## src/rtl/alu_ctrl_pkg.sv

```systemverilog
// Shared constants and types for the ALU control sequencer: ALU function codes,
// R-type funct_ctrl encodings, ALUOp encodings and the sequencer state enum.
package alu_ctrl_pkg;

    localparam logic [5:0] ALU_ADDU  = 6'b001001;
    localparam logic [5:0] ALU_SUBU  = 6'b001010;
    localparam logic [5:0] ALU_NOR   = 6'b010011;
    localparam logic [5:0] ALU_SLTU  = 6'b101010;
    localparam logic [5:0] ALU_MULTU = 6'b011001;
    localparam logic [5:0] ALU_DIVU  = 6'b011011;

    localparam logic [5:0] FC_ADDU  = 6'b001011;
    localparam logic [5:0] FC_SUBU  = 6'b001101;
    localparam logic [5:0] FC_NOR   = 6'b100111;
    localparam logic [5:0] FC_SLTU  = 6'b101010;
    localparam logic [5:0] FC_MULTU = 6'b011001;
    localparam logic [5:0] FC_DIVU  = 6'b011011;

    typedef enum logic [1:0] {
        OP_MEM    = 2'b00,
        OP_BRANCH = 2'b01,
        OP_RTYPE  = 2'b10,
        OP_RSVD   = 2'b11
    } alu_op_e;

    typedef enum logic [1:0] {
        IDLE  = 2'd0,
        VALID = 2'd1,
        MULTI = 2'd2
    } state_e;

endpackage

```

## src/rtl/alu_funct_decode.sv

```systemverilog
// Combinational decode of ALUOp/funct_ctrl into the ALU function code, an illegal
// flag, and a flag marking the multi-cycle operations (MULTU/DIVU).
module alu_funct_decode
    import alu_ctrl_pkg::*;
#(
    parameter int FUNCT_W = 6
) (
    input  logic [1:0]         alu_op,
    input  logic [FUNCT_W-1:0] funct_ctrl,
    output logic [FUNCT_W-1:0] funct,
    output logic               illegal,
    output logic               multi
);

    always_comb begin
        // NOTE: every output gets a default before the case so no path can infer a latch.
        funct   = '0;
        illegal = 1'b0;
        multi   = 1'b0;
        case (alu_op_e'(alu_op))
            OP_MEM:    funct = FUNCT_W'(ALU_ADDU);
            OP_BRANCH: funct = FUNCT_W'(ALU_SUBU);
            OP_RTYPE: begin
                case (funct_ctrl)
                    FUNCT_W'(FC_ADDU):  funct = FUNCT_W'(ALU_ADDU);
                    FUNCT_W'(FC_SUBU):  funct = FUNCT_W'(ALU_SUBU);
                    FUNCT_W'(FC_NOR):   funct = FUNCT_W'(ALU_NOR);
                    FUNCT_W'(FC_SLTU):  funct = FUNCT_W'(ALU_SLTU);
                    FUNCT_W'(FC_MULTU): begin
                        funct = FUNCT_W'(ALU_MULTU);
                        multi = 1'b1;
                    end
                    FUNCT_W'(FC_DIVU): begin
                        funct = FUNCT_W'(ALU_DIVU);
                        multi = 1'b1;
                    end
                    default: illegal = 1'b1;
                endcase
            end
            default: illegal = 1'b1;
        endcase
    end

endmodule

```

## src/rtl/alu_control_seq.sv

```systemverilog
// Registered ALU control unit between ID and EX: decode, valid/ready handshakes on
// both sides, multi-cycle MULTU/DIVU sequencing with a countdown, and pipeline flush.
module alu_control_seq
    import alu_ctrl_pkg::*;
#(
    parameter int FUNCT_W = 6,
    parameter int MUL_LAT = 4,
    parameter int CNT_W   = 4
) (
    input  logic               clk,
    input  logic               rst_n,
    input  logic               flush,
    input  logic               in_valid,
    output logic               in_ready,
    input  logic [1:0]         alu_op,
    input  logic [FUNCT_W-1:0] funct_ctrl,
    output logic               out_valid,
    input  logic               out_ready,
    output logic [FUNCT_W-1:0] funct,
    output logic               mul_busy,
    output logic               illegal
);

    state_e             state, state_nx;
    logic [CNT_W-1:0]   cnt, cnt_nx;
    logic [FUNCT_W-1:0] funct_nx, dec_funct;
    logic               illegal_nx, out_valid_nx, mul_busy_nx;
    logic               dec_illegal, dec_multi;
    logic               accept;

    alu_funct_decode #(.FUNCT_W(FUNCT_W)) u_decode (
        .alu_op     (alu_op),
        .funct_ctrl (funct_ctrl),
        .funct      (dec_funct),
        .illegal    (dec_illegal),
        .multi      (dec_multi)
    );

    assign in_ready = !flush && ((state == IDLE) || (state == VALID && out_ready));
    assign accept   = in_valid && in_ready;

    always_comb begin
        state_nx     = state;
        cnt_nx       = cnt;
        funct_nx     = funct;
        illegal_nx   = illegal;
        out_valid_nx = out_valid;
        mul_busy_nx  = mul_busy;

        case (state)
            VALID: begin
                if (out_ready) begin
                    out_valid_nx = 1'b0;
                    state_nx     = IDLE;
                end
            end
            MULTI: begin
                if (cnt != '0) begin
                    cnt_nx = cnt - 1'b1;
                end else begin
                    out_valid_nx = 1'b1;
                    mul_busy_nx  = 1'b0;
                    state_nx     = VALID;
                end
            end
            default: ;
        endcase

        // Accept only happens from IDLE or a consumed VALID, so it overrides the drain above.
        if (accept) begin
            funct_nx = dec_funct;
            if (dec_multi) begin
                illegal_nx   = 1'b0;
                mul_busy_nx  = 1'b1;
                cnt_nx       = CNT_W'(MUL_LAT - 1);
                out_valid_nx = 1'b0;
                state_nx     = MULTI;
            end else begin
                illegal_nx   = dec_illegal;
                out_valid_nx = 1'b1;
                state_nx     = VALID;
            end
        end

        // Flush wins over everything, including counter completion; funct keeps its value.
        if (flush) begin
            state_nx     = IDLE;
            cnt_nx       = '0;
            illegal_nx   = 1'b0;
            out_valid_nx = 1'b0;
            mul_busy_nx  = 1'b0;
        end
    end

    always_ff @(posedge clk or negedge rst_n) begin
        if (!rst_n) begin
            state     <= IDLE;
            cnt       <= '0;
            funct     <= '0;
            illegal   <= 1'b0;
            out_valid <= 1'b0;
            mul_busy  <= 1'b0;
        end else begin
            // NOTE: non-blocking assignments so every register samples pre-edge values.
            state     <= state_nx;
            cnt       <= cnt_nx;
            funct     <= funct_nx;
            illegal   <= illegal_nx;
            out_valid <= out_valid_nx;
            mul_busy  <= mul_busy_nx;
        end
    end

endmodule

```

## config.mk

```make
export PLATFORM = ihp-sg13g2
export DESIGN_NAME = alu_control_seq
export DESIGN_NICKNAME = d
export VERILOG_FILES = /design/src/rtl/alu_ctrl_pkg.sv /design/src/rtl/alu_funct_decode.sv /design/src/rtl/alu_control_seq.sv
export SDC_FILE = /design/constraint.sdc
export NUM_CORES = 1
export LEC_CHECK = 0
export BUFFER_PORTS_ARGS = -buffer_cell sg13g2_buf_4
export CORE_AREA = 18 18 81 84
export CTS_CLUSTER_SIZE = 7
export DETAILED_ROUTE_END_ITERATION = 8
export DIE_AREA = 0 0 99 102
export PLACE_DENSITY = 0.59
export SLEW_MARGIN = 20
export SYNTH_ARGS = -nofsm -noshare
export SYNTH_HDL_FRONTEND = slang
export SYNTH_SLANG_ARGS = --single-unit
```

## constraint.sdc

```tcl
create_clock -name clk -period 1.1 [get_ports clk]
set_clock_uncertainty 0.1 [all_clocks]
set_input_delay 0.22 -clock clk [delete_from_list [all_inputs] [get_ports clk]]
set_output_delay 0.22 -clock clk [all_outputs]
set_load 0.005 [all_outputs]
```

## ihp-sg13g2_excerpts/config.mk

```make
# Excerpt of ihp-sg13g2/config.mk
# The design's config.mk overrides what is set with ?=.
export DONT_USE_CELLS += \
sg13g2_lgcp_1 \
sg13g2_sighold \
sg13g2_slgcp_1 \
sg13g2_dfrbp_2
export IO_PLACER_V ?= Metal2
export IO_PLACER_H ?= Metal3
export MIN_ROUTING_LAYER    ?= Metal2
export MAX_ROUTING_LAYER    ?= Metal5
```

## ihp-sg13g2_excerpts/tech.lef

```lef
# Excerpt of ihp-sg13g2/lef/sg13g2_tech.lef
LAYER Metal1
  TYPE ROUTING ;
  DIRECTION HORIZONTAL ;
  PITCH 0.42 ;
  WIDTH 0.16 ;
END Metal1
LAYER Metal2
  TYPE ROUTING ;
  DIRECTION VERTICAL ;
  PITCH 0.48 ;
  WIDTH 0.20 ;
END Metal2
LAYER Metal3
  TYPE ROUTING ;
  DIRECTION HORIZONTAL ;
  PITCH 0.42 ;
  WIDTH 0.20 ;
END Metal3
LAYER Metal4
  TYPE ROUTING ;
  DIRECTION VERTICAL ;
  PITCH 0.48 ;
  WIDTH 0.20 ;
END Metal4
LAYER Metal5
  TYPE ROUTING ;
  DIRECTION HORIZONTAL ;
  PITCH 0.42 ;
  WIDTH 0.20 ;
END Metal5
# Excerpt of ihp-sg13g2/lef/sg13g2_stdcell.lef
SITE CoreSite
  CLASS CORE ;
  SIZE 0.48 BY 3.78 ;
END CoreSite
```

## ihp-sg13g2_excerpts/setRC.tcl

```tcl
# Excerpt of ihp-sg13g2/setRC.tcl
# Resistance in kohm and capacitance in pF, per um of wire. Final timing uses extracted values instead.
set_layer_rc -layer Metal2 -resistance 2.53519E-03 -capacitance 1.69121E-04
set_layer_rc -layer Metal3 -resistance 1.54329E-03 -capacitance 1.82832E-04
set_layer_rc -layer Metal4 -resistance 6.31424E-04 -capacitance 1.66454E-04
set_layer_rc -layer Metal5 -resistance 6.84051E-04 -capacitance 8.57431E-05
set_wire_rc -signal -resistance 2.07259E-03 -capacitance 1.73072E-04
set_wire_rc -clock -resistance 2.48603E-03 -capacitance 1.44812E-04
```

## ihp-sg13g2_excerpts/cells.lib

```liberty
/* Excerpt of the cell library that the flow read, with its values unchanged. Cells: for some kinds
   of gate, the type with the most total area after synthesis of run 1. It also covers part of the
   worst setup path after synthesis of run 1. Delay tables are given for some arcs of that path, cut
   to the rows and columns near its slews and loads. Other cells, attributes and tables are omitted.
   */
/* ihp-sg13g2/lib/sg13g2_stdcell_typ_1p20V_25C.lib */
library (sg13g2_stdcell_typ_1p20V_25C) {
  delay_model : table_lookup;
  capacitive_load_unit (1,pf);
  leakage_power_unit : "1pW";
  time_unit : "1ns";
  voltage_unit : "1V";
  input_threshold_pct_fall : 50;
  input_threshold_pct_rise : 50;
  nom_temperature : 25;
  nom_voltage : 1.2;
  output_threshold_pct_fall : 50;
  output_threshold_pct_rise : 50;
  slew_lower_threshold_pct_fall : 20;
  slew_lower_threshold_pct_rise : 20;
  slew_upper_threshold_pct_fall : 80;
  slew_upper_threshold_pct_rise : 80;
  operating_conditions (sg13g2_stdcell_typ_1p20V_25C) {
    process : 1;
    temperature : 25;
    voltage : 1.2;
  }
  lu_table_template (TIMING_DELAY_7x7ds1) {
    variable_1 : input_net_transition;
    variable_2 : total_output_net_capacitance;
  }
  cell (sg13g2_a21oi_1) {
    area : 9.072;
    cell_leakage_power : 114.477;
    pin (Y) {
      direction : "output";
      function : "!((A1*A2)+B1)";
    }
    pin (A1) {
      direction : "input";
      capacitance : 0.00301392;
      rise_capacitance : 0.00298592;
      fall_capacitance : 0.00304192;
    }
    pin (A2) {
      direction : "input";
      capacitance : 0.00304949;
      rise_capacitance : 0.00309582;
      fall_capacitance : 0.00300316;
    }
    pin (B1) {
      direction : "input";
      capacitance : 0.00287829;
      rise_capacitance : 0.0029488;
      fall_capacitance : 0.00280779;
    }
  }
  cell (sg13g2_a21oi_2) {
    area : 14.5152;
    pin (Y) {
      direction : "output";
      function : "!((A1*A2)+B1)";
      timing () {
        related_pin : "A1";
        timing_sense : negative_unate;
        timing_type : combinational;
        cell_rise (TIMING_DELAY_7x7ds1) {
          index_1 ("0.0186, 0.0966");
          index_2 ("0.001, 0.0468");
          values ( \
            "0.0426892, 0.17852", \
            "0.0672979, 0.210893" \
          );
        }
      }
    }
    pin (A1) {
      direction : "input";
      capacitance : 0.00581304;
      rise_capacitance : 0.00575811;
      fall_capacitance : 0.00586796;
    }
    pin (A2) {
      direction : "input";
      capacitance : 0.00608028;
      rise_capacitance : 0.00617136;
      fall_capacitance : 0.0059892;
    }
    pin (B1) {
      direction : "input";
      capacitance : 0.00564011;
      rise_capacitance : 0.00578165;
      fall_capacitance : 0.00549856;
    }
  }
  cell (sg13g2_dfrbpq_1) {
    area : 48.9888;
    cell_leakage_power : 510.516;
    pin (Q) {
      direction : "output";
      function : "IQ";
    }
    pin (CLK) {
      direction : "input";
      capacitance : 0.00276968;
      rise_capacitance : 0.00296935;
      fall_capacitance : 0.00253673;
    }
    pin (D) {
      direction : "input";
      capacitance : 0.00141962;
      rise_capacitance : 0.00140953;
      fall_capacitance : 0.00142972;
    }
    pin (RESET_B) {
      direction : "input";
      capacitance : 0.00508666;
      rise_capacitance : 0.00509659;
      fall_capacitance : 0.00507838;
    }
    ff (IQ,IQN) {
      clear : "RESET_B'";
      clocked_on : "CLK";
      next_state : "D";
    }
  }
  cell (sg13g2_nand2b_2) {
    area : 14.5152;
    pin (Y) {
      direction : "output";
      function : "!(!A_N*B)";
      timing () {
        related_pin : "A_N";
        timing_sense : positive_unate;
        timing_type : combinational;
        cell_fall (TIMING_DELAY_7x7ds1) {
          index_1 ("0.0186, 0.0966");
          index_2 ("0.001, 0.0468");
          values ( \
            "0.0842136, 0.188233", \
            "0.122387, 0.226631" \
          );
        }
      }
    }
    pin (A_N) {
      direction : "input";
      capacitance : 0.00219968;
      rise_capacitance : 0.00223209;
      fall_capacitance : 0.00216728;
    }
    pin (B) {
      direction : "input";
      capacitance : 0.00561566;
      rise_capacitance : 0.00570838;
      fall_capacitance : 0.00552294;
    }
  }
  cell (sg13g2_nand3_1) {
    area : 9.072;
    pin (Y) {
      direction : "output";
      function : "!(A*B*C)";
      timing () {
        related_pin : "B";
        timing_sense : negative_unate;
        timing_type : combinational;
        cell_fall (TIMING_DELAY_7x7ds1) {
          index_1 ("0.0186, 0.0966, 0.174");
          index_2 ("0.001, 0.0234");
          values ( \
            "0.0533148, 0.188643", \
            "0.0793009, 0.223065", \
            "0.0964369, 0.254611" \
          );
        }
      }
    }
    pin (A) {
      direction : "input";
      capacitance : 0.00287977;
      rise_capacitance : 0.00291574;
      fall_capacitance : 0.0028438;
    }
    pin (B) {
      direction : "input";
      capacitance : 0.00300949;
      rise_capacitance : 0.00311491;
      fall_capacitance : 0.00290407;
    }
    pin (C) {
      direction : "input";
      capacitance : 0.00297917;
      rise_capacitance : 0.00310025;
      fall_capacitance : 0.00285809;
    }
  }
  cell (sg13g2_nor3_1) {
    area : 9.072;
    cell_leakage_power : 95.0841;
    pin (Y) {
      direction : "output";
      function : "!(A+B+C)";
    }
    pin (A) {
      direction : "input";
      capacitance : 0.00301098;
      rise_capacitance : 0.00297013;
      fall_capacitance : 0.00305182;
    }
    pin (B) {
      direction : "input";
      capacitance : 0.00302226;
      rise_capacitance : 0.00301265;
      fall_capacitance : 0.00303188;
    }
    pin (C) {
      direction : "input";
      capacitance : 0.00289876;
      rise_capacitance : 0.00297618;
      fall_capacitance : 0.00282134;
    }
  }
  cell (sg13g2_nor3_2) {
    area : 16.3296;
    pin (Y) {
      direction : "output";
      function : "!(A+B+C)";
      timing () {
        related_pin : "C";
        timing_sense : negative_unate;
        timing_type : combinational;
        cell_rise (TIMING_DELAY_7x7ds1) {
          index_1 ("0.0186, 0.0966");
          index_2 ("0.001, 0.0468");
          values ( \
            "0.0462979, 0.253526", \
            "0.0695274, 0.282839" \
          );
        }
      }
    }
    pin (A) {
      direction : "input";
      capacitance : 0.00575969;
      rise_capacitance : 0.00569391;
      fall_capacitance : 0.00582547;
    }
    pin (B) {
      direction : "input";
      capacitance : 0.0057518;
      rise_capacitance : 0.00575015;
      fall_capacitance : 0.00575344;
    }
    pin (C) {
      direction : "input";
      capacitance : 0.00557185;
      rise_capacitance : 0.00574315;
      fall_capacitance : 0.00540054;
    }
  }
  cell (sg13g2_o21ai_1) {
    area : 9.072;
    cell_leakage_power : 126.64;
    pin (Y) {
      direction : "output";
      function : "!((A1+A2)*B1)";
    }
    pin (A1) {
      direction : "input";
      capacitance : 0.00337155;
      rise_capacitance : 0.00346418;
      fall_capacitance : 0.00327892;
    }
    pin (A2) {
      direction : "input";
      capacitance : 0.0033406;
      rise_capacitance : 0.00352754;
      fall_capacitance : 0.00315366;
    }
    pin (B1) {
      direction : "input";
      capacitance : 0.00320963;
      rise_capacitance : 0.00329962;
      fall_capacitance : 0.00311964;
    }
  }
  cell (sg13g2_or2_2) {
    area : 10.8864;
    pin (X) {
      direction : "output";
      function : "(A+B)";
      timing () {
        related_pin : "B";
        timing_sense : positive_unate;
        timing_type : combinational;
        cell_fall (TIMING_DELAY_7x7ds1) {
          index_1 ("0.0186, 0.0966");
          index_2 ("0.001, 0.0468, 0.078");
          values ( \
            "0.114227, 0.192783, 0.230313", \
            "0.148559, 0.22736, 0.2652" \
          );
        }
      }
    }
    pin (A) {
      direction : "input";
      capacitance : 0.00245609;
      rise_capacitance : 0.00244437;
      fall_capacitance : 0.00246782;
    }
    pin (B) {
      direction : "input";
      capacitance : 0.00228363;
      rise_capacitance : 0.00233603;
      fall_capacitance : 0.00223122;
    }
  }
}
```

# Use of the excerpt's cells after synthesis of run 1
# synth_cell_usage
cell_type,n,area_um2
dfrbpq_1,13,636.9
o21ai_1,10,90.7
a21oi_1,7,63.5
nor3_1,6,54.4
a21oi_2,3,43.5
nand3_1,4,36.3
nor3_2,1,16.3
nand2b_2,1,14.5
or2_2,1,10.9
other types (21),55,533.4
total,101,1500.5

# Slew, load and delay along the worst setup path after synthesis of run 1
# OpenSTA, ideal clock, no wires.
# synth_path_start
path_type,input -> register
input_arrival_ns,0.2200
# synth_path_arcs
cell_type,pins,edges,input_transition_ns,load_cap_pF,cell_delay_ns,out_arrival_ns
nand2b_2,A_N -> Y,fall -> fall,0.0000,0.0112,0.0982,0.3182
nor3_2,C -> Y,fall -> rise,0.0485,0.0092,0.0925,0.4107
nand3_1,B -> Y,rise -> fall,0.0970,0.0079,0.1239,0.5346
or2_2,B -> X,fall -> fall,0.0956,0.0204,0.1816,0.7162
a21oi_2,A1 -> Y,fall -> rise,0.0595,0.0014,0.0568,0.7730
# synth_capture
t_arrival_ns,0.7730
required_time_ns,0.8792
slack_ns,0.1062

==> results of run 1 <==
[metrics by stage]
step,worst slack [ns],TNS [ns],cells
after global placement,0.01241,0,132
final,0.06401,0,138
after detailed placement,-0.007459,-0.01677,132
after floorplan,0.1062,0,101
after CTS,0.01903,0,136
after global routing,0.001412,0,138
[logic make-up after synthesis]
family,Yosys count
xor gates and xnor gates,1
buffers and inverters,13
muxes,2
DFF,13
and+or+nand+nor,46
other,1
AOI/OAI and AO/OA,25
[where the power goes]
part	total [mW]	switching, mW	internal (mW)
sequential	0.662	0.00685	0.655
clock	0.155	0.0974	0.0577
combinational	0.134	0.0592	0.0746
total	0.951	0.163	0.787
[flip-flops by register name (all words and copies together) (netlist names)]
register and count:
cnt 4, funct 5, illegal 1, mul_busy 1, state 2
[layer usage]
layer	routed length, um	track usage
Metal2	1610	0.1189
Metal3	1324	0.06726
Metal4	36	0
Metal5	0	0
[synth_stat cells, drive strengths merged (2+ instances only)]
cell type  instances
dfrbpq            13
a21oi             10
o21ai             10
inv                9
nor3               7
nor2               6
nand2              5
and2               4
buf                4
nand2b             4
nand3              4
nor2b              4
nor4               4
a221oi             3
and3               2
mux2               2
nand4              2
[cell usage in the layout, fill, tap and decap left out, drive strengths merged, types with 2 or more instances in the layout]
cell	n
buf	40
dfrbpq	13
inv	10
o21ai	10
a21oi	10
nor3	7
nor2	6
nand2	5
and2	4
nand3	4
nor4	4
nor2b	4
nand2b	4
a221oi	3
nand4	2
mux2	2
and3	2
[area by class of cell]
cell class                      instances  area share
Timing Repair Buffer                   37      0.2274
Clock inverter                          1    0.002830
Sequential cell                        13      0.3321
Multi-Input combinational cell         74      0.3943
Clock buffer                            3     0.01415
Tie cell                                1    0.003774
Inverter                                9     0.02547
[worst paths after layout]
check	slack (ns)	to	depth (start not counted)	from
worst max-delay path	0.06	in_ready	4	state[0]
worst min-delay path	0.12	illegal	3	alu_op[1]
worst max register to register	0.12	mul_busy	5	state[0]
worst min register to register	0.20	funct[5]	2	funct[5]
max in group asynchronous	0.56	funct[0]	2	rst_n
min in group asynchronous	0.14	state[0]	1	rst_n
[worst max-delay path: cells and delay by family, from the launching register on]
family	cells	cell delay (ns)
and+or+nand+nor	3	0.24
buffers and inverters	1	0.08
DFF	1	0.22
[repair_timing]
action | in CTS | in global routing
setup buffers | 0 | 2
endpoints found under the setup margin | 0 | 2
resized for setup | 0 | 1
==> results by group, run 1 <==
Finish
  – Final Cell Area: 1923 um2
  – Number of fill cells in the layout: 238
  – Register area: 638.7 um2
  – Layout net count: 152
  – Antenna cells: 0
  – Ratio of cells with drive above 1 in the final layout: 0.2464
  – Multi-input gate area: 758.4 um2
  – Layout area overhead: 28.17%
  – Post-layout util: 0.4796

Synthesis
  – Post-Syn Area: 1501 um2
  – Synthesis-stage register bit count: 13
  – Area contributors post-synth: dfrbpq_1 (42%), o21ai_1 (6.0%), a21oi_1 (4.2%)
  – Multiplexer area fraction after synthesis: 0.02418
  – Distinct cells, synth: 30
  – Register area share after synthesis: 0.4244
  – Top cell type's share of synthesized area: 0.4244
  – Syn avg cell area: 14.86 um2
  – Xor and xnor area share after synthesis: 0.009674
  – Top_reg_cell synth: dfrbpq_1
  – Fraction of the mapped netlist area in simple logic gates: 0.2950
  – Post-synth top area cell: dfrbpq_1
  – Yosys Warn Count: 1
  – Syn Nets: 114
  – Post-synthesis compound-gate area fraction: 0.1765
  – Largest family of logic cells by synthesized area: simple AND/OR/NAND/NOR gates
  – Cells after Synth: 101

Floorplanning
  – Tap Cells: 0
  – Row count: 17
  – Core Area: 4010 um2
  – Die area: 10100 um2
  – Starting Density: 0.3742
  – # IOs: 23
  – Die height: 102 um
  – Die X: 99 um

STA
  – Hold Violations, Final: 0
  – Worst Tran Pin Value: 0.2480 ns
  – WHS: 0.1190 ns
  – Tmin final: 1.036 ns
  – Final period utilization: 0.9418
  – F_max: 965.3 MHz
  – # setup viols final: 0
  – Rel. slew slack: 0.9011
  – Max-fanout violation count: 0
  – RSZ-0062 raised after global routing: yes
  – Final Max Slew Viols: 0

Drt
  – DRT Pass-1 Iters: 4
  – Drt drc: 0
  – Vias: 808
  – Antenna viol nets, final: 0
  – DR WL/cell: 21.54 um
  – Initial drt markers: 72
  – Detailed Route WL: 2972 um
  – Via density: 5.855

Clock network
  – CTS Buf Count: 3
  – Clk slew on worst S/H paths: 0.08 ns
  – Sink Count: 13
  – Hold_buf cts: 0
  – CTS tree: done
  – H-tree Lvls: 1
  – Clk buf depth: 2
  – Clock Latency Late Sink: 0.17 ns
  – Root buffer cell: buf_2

Setup path
  – CP cell instances: nand2b_1, and2_1, and2_1, buf_4
  – Most common cell on crit path: and2_1
  – CP Class: reg -> out
  – CP max-delay cell: dfrbpq_2
  – Worst setup SP type: flop
  – WP data arrival: 0.72 ns
  – Largest stage delay on the critical path: 0.22 ns
  – Worst-path fanout max: 5
  – Worst Setup End Kind: output port
  – Req. time, crit path: 0.78 ns

Power and ir drop
  – Power Total: 0.9506 mW
  – Max rail drop VDD: 5214 uV
  – Power per cell area: 494.2 nW/um2
  – Leakage: 141.9 nW

Global routing
  – Total GRT Usage: 0.04526
  – Global-route wire length before repair: 5018 um
  – Overflow after GRT: 0
  – Largest net degree at the start of global routing: 9
  – Vias in the first global route: 829
  – Initial antenna violation count: 0

Hold path
  – Path type of the worst min-delay path: in -> reg

Placed design
  – Area post-placement: 1874 um2
  – Detailed placement HPWL: 2507 um
  – PortBufs: 21
  – Gpl congestion: 0.5021

Job
  – Max-cap viol count: 0

Outcome
  – Outcome: finished, final reports clean
Power figures use the tool's default switching activity.
==> run 2: changes to the inputs <==
--- a/config.mk
+++ b/config.mk
@@ -11,6 +11,7 @@
 export DETAILED_ROUTE_END_ITERATION = 8
 export DIE_AREA = 0 0 99 102
 export PLACE_DENSITY = 0.59
+export SETUP_SLACK_MARGIN = 0.2
 export SLEW_MARGIN = 20
 export SYNTH_ARGS = -nofsm -noshare
 export SYNTH_HDL_FRONTEND = slang
==> constraint.sdc (replaced) <==
create_clock -name clk -period 1.3 [get_ports clk]
set_clock_uncertainty 0.1 [all_clocks]
set_input_delay 0.26 -clock clk [delete_from_list [all_inputs] [get_ports clk]]
set_output_delay 0.26 -clock clk [all_outputs]
set_load 0.005 [all_outputs]
==> run 2 against run 1 <==
Compared with the run above:
- total power fell by 16%
- global-route usage fell by 0.16 points
- worst setup slack improved by 0.15 ns
- clock power fell by 14%
- worst hold slack improved by 0.012 ns
- highest routed layer is now Metal5
- wire length fell by 0.71%
- critical endpoint unchanged
- combinational power fell by 19%
- register-to-register slack improved by 0.15 ns
- sequential power fell by 15%
- first-iteration DRC count fell by 28%
- core utilization fell by 1.5 points
- critical path type unchanged
==> results by group, run 2 (synthesis gave the netlist of run 1 again) <==
Setup path
  – Most common cell on crit path: and2_1
  – Buf+Inv Stages, Crit Path: 1 (unchanged)
  – Top delay family on crit path: simple AND/OR/NAND/NOR gates
  – R2R depth: 3 (-2)
  – Reg-to-reg slack, setup: 0.27 ns (+0.15 ns)
  – Req. time, crit path: 0.94 ns (+0.16 ns)
  – Largest stage delay on the critical path: 0.21 ns (about the same)
  – Critical R2R Launch: cnt[0]
  – Worst-path fanout max: 4 (-1)
  – WP data arrival: 0.72 ns (about the same)
  – Worst setup SP type: flop
  – Reg2reg end: state[0]
  – CP cell instances: nand2b_1, and2_1, and2_1, buf_4
  – Worst Setup End Kind: output port
  – CP max-delay cell: dfrbpq_2
  – CP Class: reg -> out

Global routing
  – Vias in the first global route: 788 (-4.9%)
  – Total GRT Usage: 0.04370 (-0.001564)
  – Initial antenna violation count: 0 (unchanged)
  – Largest net degree at the start of global routing: 9 (unchanged)
  – Global-route wire length before repair: 4788 um (-4.6%)
  – Overflow after GRT: 0 (unchanged)

Placed design
  – Gpl congestion: 0.5078 (+1.1%)
  – PortBufs: 21 (unchanged)
  – Detailed placement HPWL: 2425 um (-3.3%)
  – Placed cell count: 124 (-6.1%)

Hold path
  – Path type of the worst min-delay path: in -> reg
  – Worst Hold Launch: flush
  – Hold path depth: 2 (-1)
  – Hold EP: mul_busy

STA
  – Tmin final: 1.081 ns
  – Hold Violations, Final: 0 (unchanged)
  – Rel. slew slack: 0.8805 (-0.02061)
  – Worst Tran Pin Value: 0.2997 ns (+0.05168 ns)
  – Max-fanout violation count: 0 (unchanged)
  – RSZ-0062 raised after global routing: yes
  – Final Max Slew Viols: 0 (unchanged)
  – Fin Setup TNS: 0 ns (unchanged)
  – # setup viols final: 0 (unchanged)
  – Final period utilization: 0.8318
  – WHS: 0.1312 ns (+0.01218 ns)
  – F_max: 924.8 MHz

Drt
  – DRT Pass-1 Iters: 6 (+2)
  – DR WL/cell: 22.70 um (+5.4%)
  – Antenna viol nets, final: 0 (unchanged)
  – Via density: 6.154 (+5.1%)
  – Detailed Route WL: 2951 um (-0.71%)
  – Vias: 800 (-0.99%)
  – Drt drc: 0 (unchanged)
  – Initial drt markers: 52 (-28%)

Finish
  – Layout area overhead: 24.06%
  – Commonest non-fill, non-tap cell in the layout: buf_4
  – Number of fill cells in the layout: 268 (+13%)
  – Number of flip-flops in the largest register: 5 (unchanged)
  – Antenna cells: 0 (unchanged)
  – Layout net count: 144 (-5.3%)
  – Post-layout util: 0.4643 (-0.01538)
  – Multi-input gate area: 763.9 um2 (+0.72%)
  – Final cell count without fillers: 130 (-5.8%)
  – Leading registers by flop count: funct x5, cnt x4, state x2
  – Register area: 640.5 um2 (+0.28%)
  – Most frequent cells in the layout: buf_4 (21), dfrbpq_1 (11), o21ai_1 (10), inv_1 (9), a21oi_1 (7)
  – Ratio of cells with drive above 1 in the final layout: 0.2769 (+0.03055)
  – Top reg by flops: funct

Floorplanning
  – Die area: 10100 um2 (unchanged)
  – Die height: 102 um (unchanged)
  – Tap Cells: 0 (unchanged)
  – Starting Density: 0.3742 (unchanged)
  – Die X: 99 um (unchanged)
  – # IOs: 23 (unchanged)
  – Core Area: 4010 um2 (unchanged)
  – Row count: 17 (unchanged)

Clock network
  – Clk buf depth: 2 (unchanged)
  – Clock Latency Late Sink: 0.18 ns (about the same)
  – Sink Count: 13 (unchanged)
  – CTS Buf Count: 3 (unchanged)
  – Clk slew on worst S/H paths: 0.08 ns (about the same)
  – CTS tree: done
  – H-tree Lvls: 1 (unchanged)
  – Root buffer cell: buf_2

Power and ir drop
  – Clock power frac: 0.166 (+0.003)
  – Leakage: 139.7 nW (-1.6%)
  – Net Sw Power: 0.1390 mW (-15%)
  – Power Total: 0.8013 mW (-16%)
  – Sw Share: 0.1734 (+0.001511)
  – Internal: 0.6621 mW (-16%)
  – Sequential share of power: 0.700 (+0.004)
  – Part of the power in combinational logic: 0.134 (-0.007)
  – Max rail drop VDD: 1326 uV (-75%)
  – Power per cell area: 430.4 nW/um2 (-13%)

Job
  – Max-cap viol count: 0 (unchanged)

Outcome
  – Outcome: finished, final reports clean
## run 2: changes by cell type in the layout (fill, tap and decap cells not counted)
cell	delta
dfrbpq_2	+1
nand2b_1	-1
nand2b_2	+1
inv_1	-1
buf_4	-2
buf_1	-7
dfrbpq_1	-1
inv_2	+1
buf_2	+1
## run 2: how the worst max path moves through the flow
stage	from	endpoint	slack [ns]	cells past startpoint
floorplan	funct_ctrl[2]	mul_busy	0.27	5
global placement	funct_ctrl[2]	cnt[1]	0.08	6
detailed placement	out_ready	illegal	0.08	6
CTS	state[1]	in_ready	0.20	4
global route	state[0]	in_ready	0.15	4
finish	state[0]	in_ready	0.22	4
## run 2: routing by layer
metal / GRT usage / share of wire / vias to the layer above / routed length [um]
Metal1: - / - / 426 / -
Metal2: 0.1189 / 0.54 / 359 / 1607
Metal3: 0.06169 / 0.44 / 13 / 1294
Metal4: 0 / 0.016 / 2 / 47
Metal5: 0 / 0.00034 / - / 1
## run 2: what timing repair did
item	CTS	global route
pin swaps	0	1
setup endpoints to repair	3	7
hold buffers	0	0
endpoints found under the hold margin	0	0
gates resized for setup	1	5
setup buffers	2	0
## run 2: layout make-up
type,instances,area share
clock buffer,3,0.01462
timing repair buffer,29,0.1969
multi-input combinational,74,0.4103
inverter,9,0.02729
clock inverter,1,0.002924
sequential,13,0.3441
tie,1,0.003899
## run 2: stage by stage
step	setup slack (ns)	cell area, um2
2_1_floorplan	0.2662	1501
3_3_place_gp	0.08153	1800
3_5_place_dp	0.08378	1800
4_1_cts	0.2008	1849
5_1_grt	0.1484	1862
6_report	0.2186	1862
## run 2: power groups by stage
stage	combinational, mW	sequential, mW	clock, mW
floorplan	0.0434	0.571	0
global placement	0.106	0.572	0
detailed placement	0.106	0.572	0
CTS	0.107	0.560	0.138
global route	0.119	0.560	0.154
finish	0.108	0.560	0.133
==> run 3: changes to the inputs <==
--- a/config.mk
+++ b/config.mk
@@ -10,7 +10,7 @@
 export CTS_CLUSTER_SIZE = 7
 export DETAILED_ROUTE_END_ITERATION = 8
 export DIE_AREA = 0 0 99 102
-export PLACE_DENSITY = 0.59
+export PLACE_DENSITY = 0.61
 export SETUP_SLACK_MARGIN = 0.2
 export SLEW_MARGIN = 20
 export SYNTH_ARGS = -nofsm -noshare
==> constraint.sdc (replaced) <==
create_clock -name clk -period 0.9 [get_ports clk]
set_clock_uncertainty 0.1 [all_clocks]
set_input_delay 0.18 -clock clk [delete_from_list [all_inputs] [get_ports clk]]
set_output_delay 0.18 -clock clk [all_outputs]
set_load 0.005 [all_outputs]
==> run 3 against run 2 <==
Compared with the run above:
- the run now ends with negative setup slack unresolved
- non-clock buffer count increased by 50
- core utilization grew 13 points
- count of clock-buffer cells in the layout stayed put
- die area is the same
- worst hold slack got worse by 0.015 ns
- wire length is 22% higher
- combinational power grew 110%
- first-iteration DRC count rose by 120%
- critical path depth increased by 7
- clock power grew 44%
- critical path type is now reg -> reg
==> results by group, run 3 (synthesis gave the netlist of run 1 again) <==
Global routing
  – Total GRT Usage: 0.05330 (+0.009595)
  – Initial antenna violation count: 0 (unchanged)
  – Global-route wire length before repair: 5932 um (+24%)
  – Largest net degree at the start of global routing: 9 (unchanged)
  – Overflow after GRT: 0 (unchanged)
  – Vias in the first global route: 977 (+24%)

Drt
  – WL Metal4: 164 um (+250%)
  – Detailed Route WL: 3608 um (+22%)
  – Via density: 5.378 (-13%)
  – Vias: 968 (+21%)
  – Metal3 wire len: 1285 um (-0.70%)
  – Initial drt markers: 114 (+120%)
  – Metal2 WL: 2159 um (+34%)
  – DRT Pass-1 Iters: 4 (-2)
  – Antenna viol nets, final: 0 (unchanged)
  – DR WL/cell: 20.04 um (-12%)
  – Drt drc: 0 (unchanged)

Clock network
  – H-tree Lvls: 1 (unchanged)
  – Root buffer cell: buf_2
  – Clock Latency Late Sink: 0.18 ns (about the same)
  – CTS tree: done
  – Sink Count: 13 (unchanged)
  – Clk buf depth: 2 (unchanged)
  – CTS Buf Count: 3 (unchanged)
  – Clk slew on worst S/H paths: 0.08 ns (about the same)

STA
  – Final period utilization: 1.184
  – Worst Tran Pin Value: 0.2374 ns (-0.06233 ns)
  – RSZ-0062 raised after global routing: yes
  – # setup viols final: 14 (+14)
  – Tmin final: 1.066 ns
  – Fin Setup TNS: -1.150 ns (-1.150 ns)
  – Setup WS post-layout: -0.1656 ns (-0.3842 ns)
  – Rel. slew slack: 0.9053 (+0.02486)
  – Final Max Slew Viols: 0 (unchanged)
  – F_max: 938.4 MHz
  – Max-fanout violation count: 0 (unchanged)
  – WHS: 0.1165 ns (-0.01466 ns)
  – Hold Violations, Final: 0 (unchanged)

Job
  – Max-cap viol count: 0 (unchanged)

Finish
  – Leading registers by flop count: funct x5, cnt x4, state x2
  – Commonest non-fill, non-tap cell in the layout: buf_1
  – Number of fill cells in the layout: 236 (-12%)
  – Antenna cells: 0 (unchanged)
  – Layout net count: 194 (+35%)
  – Ratio of cells with drive above 1 in the final layout: 0.3111 (+0.03419)
  – Layout area overhead: 59.86%
  – Most frequent cells in the layout: buf_1 (46), buf_4 (13), buf_2 (12), buf_8 (11), o21ai_1 (10)
  – Number of flip-flops in the largest register: 5 (unchanged)
  – Top reg by flops: funct

Power and ir drop
  – Clock power frac: 0.154 (-0.012)
  – Power per cell area: 516.1 nW/um2 (+20%)
  – Part of the power in combinational logic: 0.185 (+0.051)
  – Max rail drop VDD: 3009 uV (+130%)
  – Power Total: 1.238 mW (+55%)
  – Sequential share of power: 0.661 (-0.039)
  – Leakage: 115.2 nW (-18%)
  – Internal: 1.018 mW (+54%)
  – Net Sw Power: 0.2203 mW (+59%)
  – Sw Share: 0.1779 (+0.004499)

Placed design
  – Gpl congestion: 0.5125 (+0.93%)
  – Detailed placement HPWL: 2879 um (+19%)
  – PortBufs: 21 (unchanged)
  – Place WS: -0.1794 ns (-0.2632 ns)

Setup path
  – Reg-to-reg slack, setup: -0.17 ns (-0.44 ns)
  – Req. time, crit path: 0.87 ns (-0.07 ns)
  – Worst-path fanout max: 2 (-2)
  – Worst Setup End Kind: flop
  – CP Class: reg -> reg
  – WP data arrival: 1.03 ns (+0.31 ns)
  – Worst setup SP type: flop

Floorplanning
  – Row count: 17 (unchanged)
  – Die X: 99 um (unchanged)
  – Die height: 102 um (unchanged)
  – Starting Density: 0.3742 (unchanged)
  – Tap Cells: 0 (unchanged)
  – Core Area: 4010 um2 (unchanged)
  – Die area: 10100 um2 (unchanged)
  – # IOs: 23 (unchanged)

Hold path
  – Path type of the worst min-delay path: in -> async

Outcome
  – Outcome: finished with violations
  – Failing checks: negative setup slack
run 3: power by group through the flow:
stage          Clock [mW]  Sequential, mW  Combinational (mW)
3_3_place_gp            0           0.826               0.176
6_report            0.191           0.818               0.229
3_5_place_dp            0           0.827               0.180
4_1_cts             0.195           0.813               0.218
2_1_floorplan           0           0.825              0.0672
5_1_grt             0.220           0.816               0.249
run 3: repair_timing:
item                                    CTS  global route
cloned                                    0             0
endpoints found under the setup margin   22            22
setup buffers                            15             4
gates resized for setup                  20            10
pin swaps                                10             4
hold buffers                              0             0
run 3: routing by layer:
layer	part of all wire	GRT usage	vias up
Metal2	0.60	0.1551	410
Metal4	0.045	0.0009403	0
Metal1	-	-	527
Metal5	0	0	-
Metal3	0.36	0.06652	31
run 3: final cells by class:
class	instances	area (um2)	share of cell area
multi-input combinational	74	794.7	0.3313
tie	1	7.258	0.003026
timing repair buffer	79	863.7	0.3601
inverter	9	50.80	0.02118
clock inverter	1	5.443	0.002269
sequential	13	649.6	0.2708
clock buffer	3	27.22	0.01135
run 3: worst paths after layout:
kind,cells after the start,startpoint,end
min in group clk,4,alu_op[1],illegal
worst min register to register,2,cnt[3],cnt[3]
worst max-delay path,11,state[1],state[1]
worst min-delay path,1,rst_n,funct[3]
max in group asynchronous,2,rst_n,cnt[2]
worst max register to register,11,state[1],state[1]
run 3: critical path, cell delays in order, from the launching register on:
cell and delay (ns):
dfrbpq_2 0.22, inv_2 0.04, buf_2 0.07, buf_1 0.06, buf_1 0.06, buf_1 0.06
buf_1 0.06, buf_1 0.06, buf_2 0.08, nor2_2 0.05, o21ai_1 0.05, nand2_1 0.04
run 3: through the flow:
stage,instance area (um2),utilization,cells
floorplan,1528,-,101
global placement,2061,0.5140,157
detailed placement,2061,0.5140,157
CTS,2332,0.5814,176
global route,2399,0.5982,180
finish,2399,0.5982,180
